[config.mk]
export PLATFORM = asap7
export DESIGN_NAME = ha_array_accumulator
export DESIGN_NICKNAME = d
export VERILOG_FILES = /design/src/rtl/ha_array_accumulator.sv
export SDC_FILE = /design/constraint.sdc
export NUM_CORES = 1
export LEC_CHECK = 0
export ABC_AREA = 1
export BUFFER_PORTS_ARGS = -buffer_cell BUFx2_ASAP7_75t_R
export CORE_UTILIZATION = 57
export CORNER = BC
export DETAILED_ROUTE_END_ITERATION = 16
export PLACE_DENSITY = 0.91
export REMOVE_ABC_BUFFERS = 1
export SLEW_MARGIN = 40
export SYNTH_ARGS = -nofsm -noshare
export SYNTH_HDL_FRONTEND = slang
export SYNTH_SLANG_ARGS = --single-unit
export TNS_END_PERCENT = 10
[constraint.sdc]
# times in ps, capacitances in fF
create_clock -name clk -period 480 [get_ports clk]
set_clock_uncertainty 10 [all_clocks]
set_input_delay 24 -clock clk [delete_from_list [all_inputs] [get_ports clk]]
set_output_delay 24 -clock clk [all_outputs]
set_load 0.5 [all_outputs]
[src/rtl/ha_array_accumulator.sv]
// ha_array_accumulator
// Final-summation stage behind the half-adder array front end of the
// approximate 8x8 multiplier. It captures the four carry/sum row pairs,
// weights them by position and accumulates them into an 18-bit sum over
// 4/ROWS_PER_CYCLE cycles. The low OUT_W bits are presented on p, and any
// higher bits are flagged on ovf. The block uses a valid/ready handshake on
// both sides.
// Optional feature: define ERR_MON_EN to add an exact x*y reference, a signed
// error output and a sticky maximum absolute error.
module ha_array_accumulator #(
  parameter int ROWS_PER_CYCLE = 1,
  parameter int OUT_W          = 16
) (
  input  logic             clk,
  input  logic             rst,
  input  logic             in_valid,
  output logic             in_ready,
  input  logic [6:0]       ha_array_0_b,
  input  logic [6:0]       ha_array_1_b,
  input  logic [6:0]       ha_array_2_b,
  input  logic [6:0]       ha_array_3_b,
  input  logic [8:0]       ha_array_0_t,
  input  logic [8:0]       ha_array_1_t,
  input  logic [8:0]       ha_array_2_t,
  input  logic [8:0]       ha_array_3_t,
  input  logic [7:0]       x,
  input  logic [7:0]       y,
  output logic             out_valid,
  input  logic             out_ready,
  output logic [OUT_W-1:0] p,
  output logic             ovf,
  output logic [17:0]      err,
  output logic [16:0]      max_abs_err
);

  typedef enum logic [1:0] {IDLE, ACC, DONE} state_t;

  localparam logic [1:0] LAST_CNT = 2'(4 - ROWS_PER_CYCLE);
  localparam logic [1:0] CNT_STEP = 2'(ROWS_PER_CYCLE);

  if (!(ROWS_PER_CYCLE == 1 || ROWS_PER_CYCLE == 2 || ROWS_PER_CYCLE == 4)) begin : g_bad_rows
    $error("ha_array_accumulator: ROWS_PER_CYCLE must be 1, 2 or 4");
  end
  if (OUT_W < 1 || OUT_W > 18) begin : g_bad_width
    $error("ha_array_accumulator: OUT_W must be between 1 and 18");
  end

  state_t      state;
  logic [1:0]  cnt;
  logic [17:0] acc;
  logic [17:0] acc_next;
  logic [17:0] group_sum;
  logic [1:0]  idx;
  logic [6:0]  b_reg [4];
  logic [8:0]  t_reg [4];
  logic        capture;
  logic        last_group;

  assign in_ready   = (state == IDLE) || (state == DONE && out_ready);
  assign capture    = in_valid && in_ready;
  assign last_group = (cnt == LAST_CNT);
  assign acc_next   = acc + group_sum;
  assign p          = acc[OUT_W-1:0];
  assign ovf        = |(acc >> OUT_W);

  // Weighted sum of the arrays handled this cycle; array k lands at bit 2k
  always_comb begin
    group_sum = '0;
    idx       = '0;
    for (int j = 0; j < ROWS_PER_CYCLE; j++) begin
      idx       = cnt + 2'(j);
      group_sum = group_sum +
                  (({9'd0, t_reg[idx]} + {9'd0, b_reg[idx], 2'b00}) << {idx, 1'b0});
    end
  end

  // Input registers load on every accepted handshake and are wiped by reset
  always_ff @(posedge clk) begin
    if (rst) begin
      for (int k = 0; k < 4; k++) begin
        b_reg[k] <= '0;
        t_reg[k] <= '0;
      end
    end else if (capture) begin
      b_reg[0] <= ha_array_0_b;
      b_reg[1] <= ha_array_1_b;
      b_reg[2] <= ha_array_2_b;
      b_reg[3] <= ha_array_3_b;
      t_reg[0] <= ha_array_0_t;
      t_reg[1] <= ha_array_1_t;
      t_reg[2] <= ha_array_2_t;
      t_reg[3] <= ha_array_3_t;
    end
  end

  // Control FSM: capture, accumulate group by group, then hold the result
  always_ff @(posedge clk) begin
    if (rst) begin
      state     <= IDLE;
      cnt       <= '0;
      acc       <= '0;
      out_valid <= 1'b0;
    end else begin
      case (state)
        IDLE: begin
          if (capture) begin
            acc   <= '0;
            cnt   <= '0;
            state <= ACC;
          end
        end
        ACC: begin
          acc <= acc_next;
          cnt <= cnt + CNT_STEP;
          if (last_group) begin
            state     <= DONE;
            out_valid <= 1'b1;
          end
        end
        DONE: begin
          if (out_ready) begin
            out_valid <= 1'b0;
            if (in_valid) begin
              acc   <= '0;
              cnt   <= '0;
              state <= ACC;
            end else begin
              state <= IDLE;
            end
          end
        end
        default: begin
          state     <= IDLE;
          out_valid <= 1'b0;
        end
      endcase
    end
  end

`ifdef ERR_MON_EN
  logic [7:0]  x_reg;
  logic [7:0]  y_reg;
  logic [15:0] exact_prod;
  logic [17:0] err_next;
  logic [17:0] abs_next;

  assign exact_prod = x_reg * y_reg;
  assign err_next   = acc_next - {2'b00, exact_prod};
  assign abs_next   = err_next[17] ? (18'd0 - err_next) : err_next;

  // Error monitor: signed error and sticky peak, both updated on entry to DONE
  always_ff @(posedge clk) begin
    if (rst) begin
      x_reg       <= '0;
      y_reg       <= '0;
      err         <= '0;
      max_abs_err <= '0;
    end else begin
      if (capture) begin
        x_reg <= x;
        y_reg <= y;
      end
      if (state == ACC && last_group) begin
        err <= err_next;
        if (abs_next[16:0] > max_abs_err) begin
          max_abs_err <= abs_next[16:0];
        end
      end
    end
  end
`else
  logic unused_xy;

  assign unused_xy   = ^{x, y};
  assign err         = '0;
  assign max_abs_err = '0;
`endif

endmodule
**Yosys cells after proc, flatten, opt, wreduce, memory -nomap -nowiden**

Memories as Yosys holds them, arrays and structs flattened. A register that Yosys moved wholly into a read port is not among the register bits.
Cells that the tools add are included.

- Register bits after elaboration: 23
- Bits in writable memories: 64
- Input bits: 84
- Output and inout port bits: 54
- Word-level logic and storage cells: 68
- Memories: 2

Memory list:

| memory | depth | width | read ports | clocked after Yosys merged registers in | write ports | line | source |
|---|---|---|---|---|---|---|---|
| t_reg | 4 | 9 | 1 | 1 | 4 | 55 | `logic [8:0] t_reg [4];` |
| b_reg | 4 | 7 | 1 | 1 | 4 | 54 | `logic [6:0] b_reg [4];` |

- $add $sub $neg: 3
- Equal/unequal tests: 7
- Shifts and indexed selects: 1
- Muxes and demuxes: 33
- Bitwise logic cells: 9
- Reductions and logical operators: 9

Operator list:

| operator | count |
|---|---|
| $mux 18 | 3 |
| $pmux 18 s3 | 1 |
| $mux 9 | 4 |
| $mux 7 | 4 |
| $mux 2 | 10 |
| $add 18x18->18 | 1 |
| $shl 10x3->18 | 1 |
| $pmux 2 s3 | 2 |
| $add 9x9->10 | 1 |
| $mux 1 | 8 |
| $ne 2x2->1 const B | 4 |
| $or 1x1->1 | 8 |
| $reduce_and 3->1 | 2 |
| $eq 2x2->1 const B | 2 |
| $reduce_and 4->1 | 1 |
| $pmux 1 s3 | 1 |
| $reduce_bool 3->1 | 1 |
| $add 2x1->2 const B | 1 |
| $eq 2x1->1 const B | 1 |
| $logic_and 1x1->1 | 2 |
| $logic_not 2->1 | 1 |
| $reduce_or 2->1 | 1 |
| $logic_or 1x1->1 | 1 |
| $not 1->1 | 1 |

**Longest topological paths before layout**

- Depth in word-level cells: 8
- Gate-level depth with buffers: 24
- Depth with buffers taken out: 22

**Least setup slack after synthesis**

OpenSTA, ideal clock, no wires.

- Path type: register -> register
- Start: register (tool-made name)
- End: register acc[13]
- Library setup time: 13.9 ps
- Arrival time: 411.8 ps
- Data required time: 456.1 ps
- Slack: 44.2 ps
- Cell stages (with the launch flop): 24
- Buffers on the path: 2
- Period minus slack after synthesis: 435.8 ps
- Path through: DFFHQNx1 > BUFx6f > INVx5 > BUFx6f > OAI21x1 > NOR2x1 > NOR2x1 > NAND2x1 > FAx1 > INVx1 > AO21x1 > NOR2x1 > FAx1 > FAx1 > AND2x2 > INVx1 > AOI21x1 > OAI21x1 > INVx1 > AO21x2 > AOI21x1 > OR2x2 > NAND2x1 > AOI21x1

RTL lines:

| item | line | source |
|---|---|---|
| end signal, assigned | 113 | `acc <= acc_next;` |
| end, declared | 50 | `logic [17:0] acc;` |

==> metrics.txt <==
status complete, no violations; Final Critical Period about 470 ps; worst-margin pin slew 124.3 ps; CTS Buf Count 9; Total Routing Usage GR about an eighth; fillcell total a little over 700; largest net degree at the start of global routing 46; Worst-path clk slew between 20 and 30 ps; synthesized flop and latch total between 80 and 90; post-synth cell types 39; Hold Vio Cnt, Final 0; Yosys top cell by area DFFHQNx1; post-layout util 72.76%; MaxCap Viol Count 0; R2R Setup Slk roughly 8.1 ps; Netlist Area Pre-Place around 97 sq um; First-pass DRT Iterations 4; number of global-route vias before repair between 7000 and 8000; Critical Path Sink Type register; Placed Area between 100 and 150 sq um; Largest register FFs 36; CTS tree built; fmax 2119 MHz; CP most frequent cell NOR2x1; Die Wd ~15 microns; Final GP Congestion 0.5812; commonest non-fill, non-tap cell in the layout BUFx2; fin. max-slew vios 0; FP Rows between 40 and 50; CTS H-tree lvls 3; Crit path required time about 500 ps; NumNets Final about 1200; Max IR drop VDD roughly 3.0 mV; routed vias slightly below 8000; commonest non-fill, non-tap cells in the layout BUFx2 (282), INVx1 (123), NOR2x1 (105); hold crit path type input pin to register; core area ~160 sq um; ys flop type DFFHQNx1; Avg Vias per Cell about 6.6; Iteration-0 DRC Markers around 160; critical-path cell list BUFx12f, OAI21x1, NOR2x1, NOR2x1, NAND2x1, FAx1, INVx1, AO21x1, NOR2x1, FAx1, FAx1, BUFx3, NOR2x1, AOI21x1, OAI21x1, INVx1, AO21x2, AOI21x1, OR2x2, NAND2x1, AOI21x1; Final ANT Viol Nets 0; number of diodes 0; Worst slew margin around 61%; total wire length around 2200 microns; critical path startpoint category register; area of the multi-input gates just under 60 sq um; Buffers on Ports 86; DRC viols 0; asr flop ratio synth 0%; die area between 200 and 250 sq um; warnings from Yosys 1; largest cells by area after synthesis DFFHQNx1 (27%), NOR2x1 (9.5%), AO22x1 (8.7%); Design Area, Final approximately 120 sq um; GRT Residual Overflow 0; Final setup viols 0; P&R area growth vs syn 23.79%; cell count after synthesis between 800 and 900; post-synth top area share 26.85%; leakage around 73 nW; share of cells above drive strength 1 about two fifths; DR WL/cell between 1.5 and 2 microns; latest clock arrival within the worst-skew pair between 50 and 60 ps; crit path max-delay cell type DFFHQNx2; Die H 15.02 microns; I/O pin count approximately 140; CTS Sinks around 90; Critical Path AT 502 ps; max incr delay on CP between 50 and 60 ps; Power Dens Cells between 6000 and 7000 mW/mm^2; post-synthesis sequential area ratio a little over a quarter; dpl hpwl between 1000 and 1500 microns; Tcrit/Tclk final 98.31%; Initial Util ~59%; Crit Path Class register to register; register area around 26 sq um; first-pass GRT wire length 3507 microns; Crit Path Max Fanout 18; maximum buffer depth of the clock tree 2; syn_area_per_cell 0.1175 sq um; final total power 0.8173 mW; Clock Tree Root BUFx4
[worst paths after layout]
check                 start  cells after the start        end
setup reg to reg   register                     21    acc[13]
setup / recovery   register                     21    acc[13]
hold / removal     in_valid                      4   state[0]
hold reg to reg   out_valid                      2  out_valid
[metal layers]
| metal | share of wire, % | vias to the layer above | routed length, microns | track usage [%] |
|---|---|---|---|---|
| M6 | 0 | 0 | 0 | 0 |
| M5 | 4.5 | 0 | 101 | 3.782 |
| M3 | 53 | 499 | 1186 | 26.16 |
| M1 | - | 3119 | - | - |
| M2 | 33 | 4181 | 739 | 23.95 |
| M7 | 0 | - | 0 | 0 |
| M4 | 8.8 | 110 | 196 | 3.010 |
[final cells by class]
class | count | share of cell area, %
clock inverter | 7 | 1.401
multi-input combinational | 517 | 48.21
inverter | 132 | 5.057
sequential | 89 | 21.71
clock buffer | 9 | 0.7676
tie | 35 | 1.279
tap | 94 | 2.291
timing repair buffer | 307 | 19.28
[stage by stage]
step | setup WS, ps | std cells | hold WS (ps) | TNS (ps)
after global routing | -6.016 | 1190 | 2.874 | -13.36
after global placement | 27.96 | 965 | 29.86 | 0
final | 8.127 | 1190 | 4.287 | 0
after detailed placement | 23.46 | 965 | 30.05 | 0
after floorplan | -83.24 | 773 | 8.734 | -840.6
after CTS | 17.02 | 1177 | 3.432 | 0
[Yosys cell counts (6+ instances only)]
library cell / count
NAND3x1: 13
OA21x2: 12
NAND2x2: 9
DFFHQNx1: 89
AO32x1: 6
INVx1: 123
OA211x2: 6
XOR2x2: 13
NAND2x1: 58
NOR2x1: 105
AOI21x1: 55
FAx1: 6
AO21x1: 29
AND2x2: 23
OAI21x1: 65
OAI22x1: 13
AO22x1: 64
BUFx2: 72
NOR2x2: 18
[kinds of logic after synthesis]
kind of cell	count (synthesis)	synth area share [%]
buf+inv	216	13.42
fa+ha+maj	6	1.267
xor+xnor	16	2.670
other cells	1	0.04525
compound gates	253	30.83
flops	89	26.85
simple gates	242	24.92
[worst max-delay path: cells and delay by family, from the launching register on]
| kind | cells | cell delay, ps |
|---|---|---|
| buffers and inverters | 4 | 72 |
| AND/OR/NAND/NOR | 7 | 93 |
| flip-flops | 1 | 57 |
| adder cells (fa/ha/maj) | 3 | 104 |
| AO/OA/AOI/OAI | 7 | 109 |
[where the power goes]
part / internal (mW) / leakage (nW) / switching [mW]
Sequential: 0.302 / 14.6 / 0.0149
Combinational: 0.136 / 57.1 / 0.179
Clock: 0.0603 / 1.37 / 0.125
Total: 0.498 / 73.1 / 0.319
[repair_timing]
| action | 4_1_cts | 5_1_grt |
|---|---|---|
| setup endpoints to repair | 0 | 7 |
| hold buffers | 196 | 0 |
| endpoints found under the hold margin | 74 | 0 |
| resized for setup | 0 | 5 |
| setup buffers | 0 | 11 |
Power figures use the tool's default switching activity.
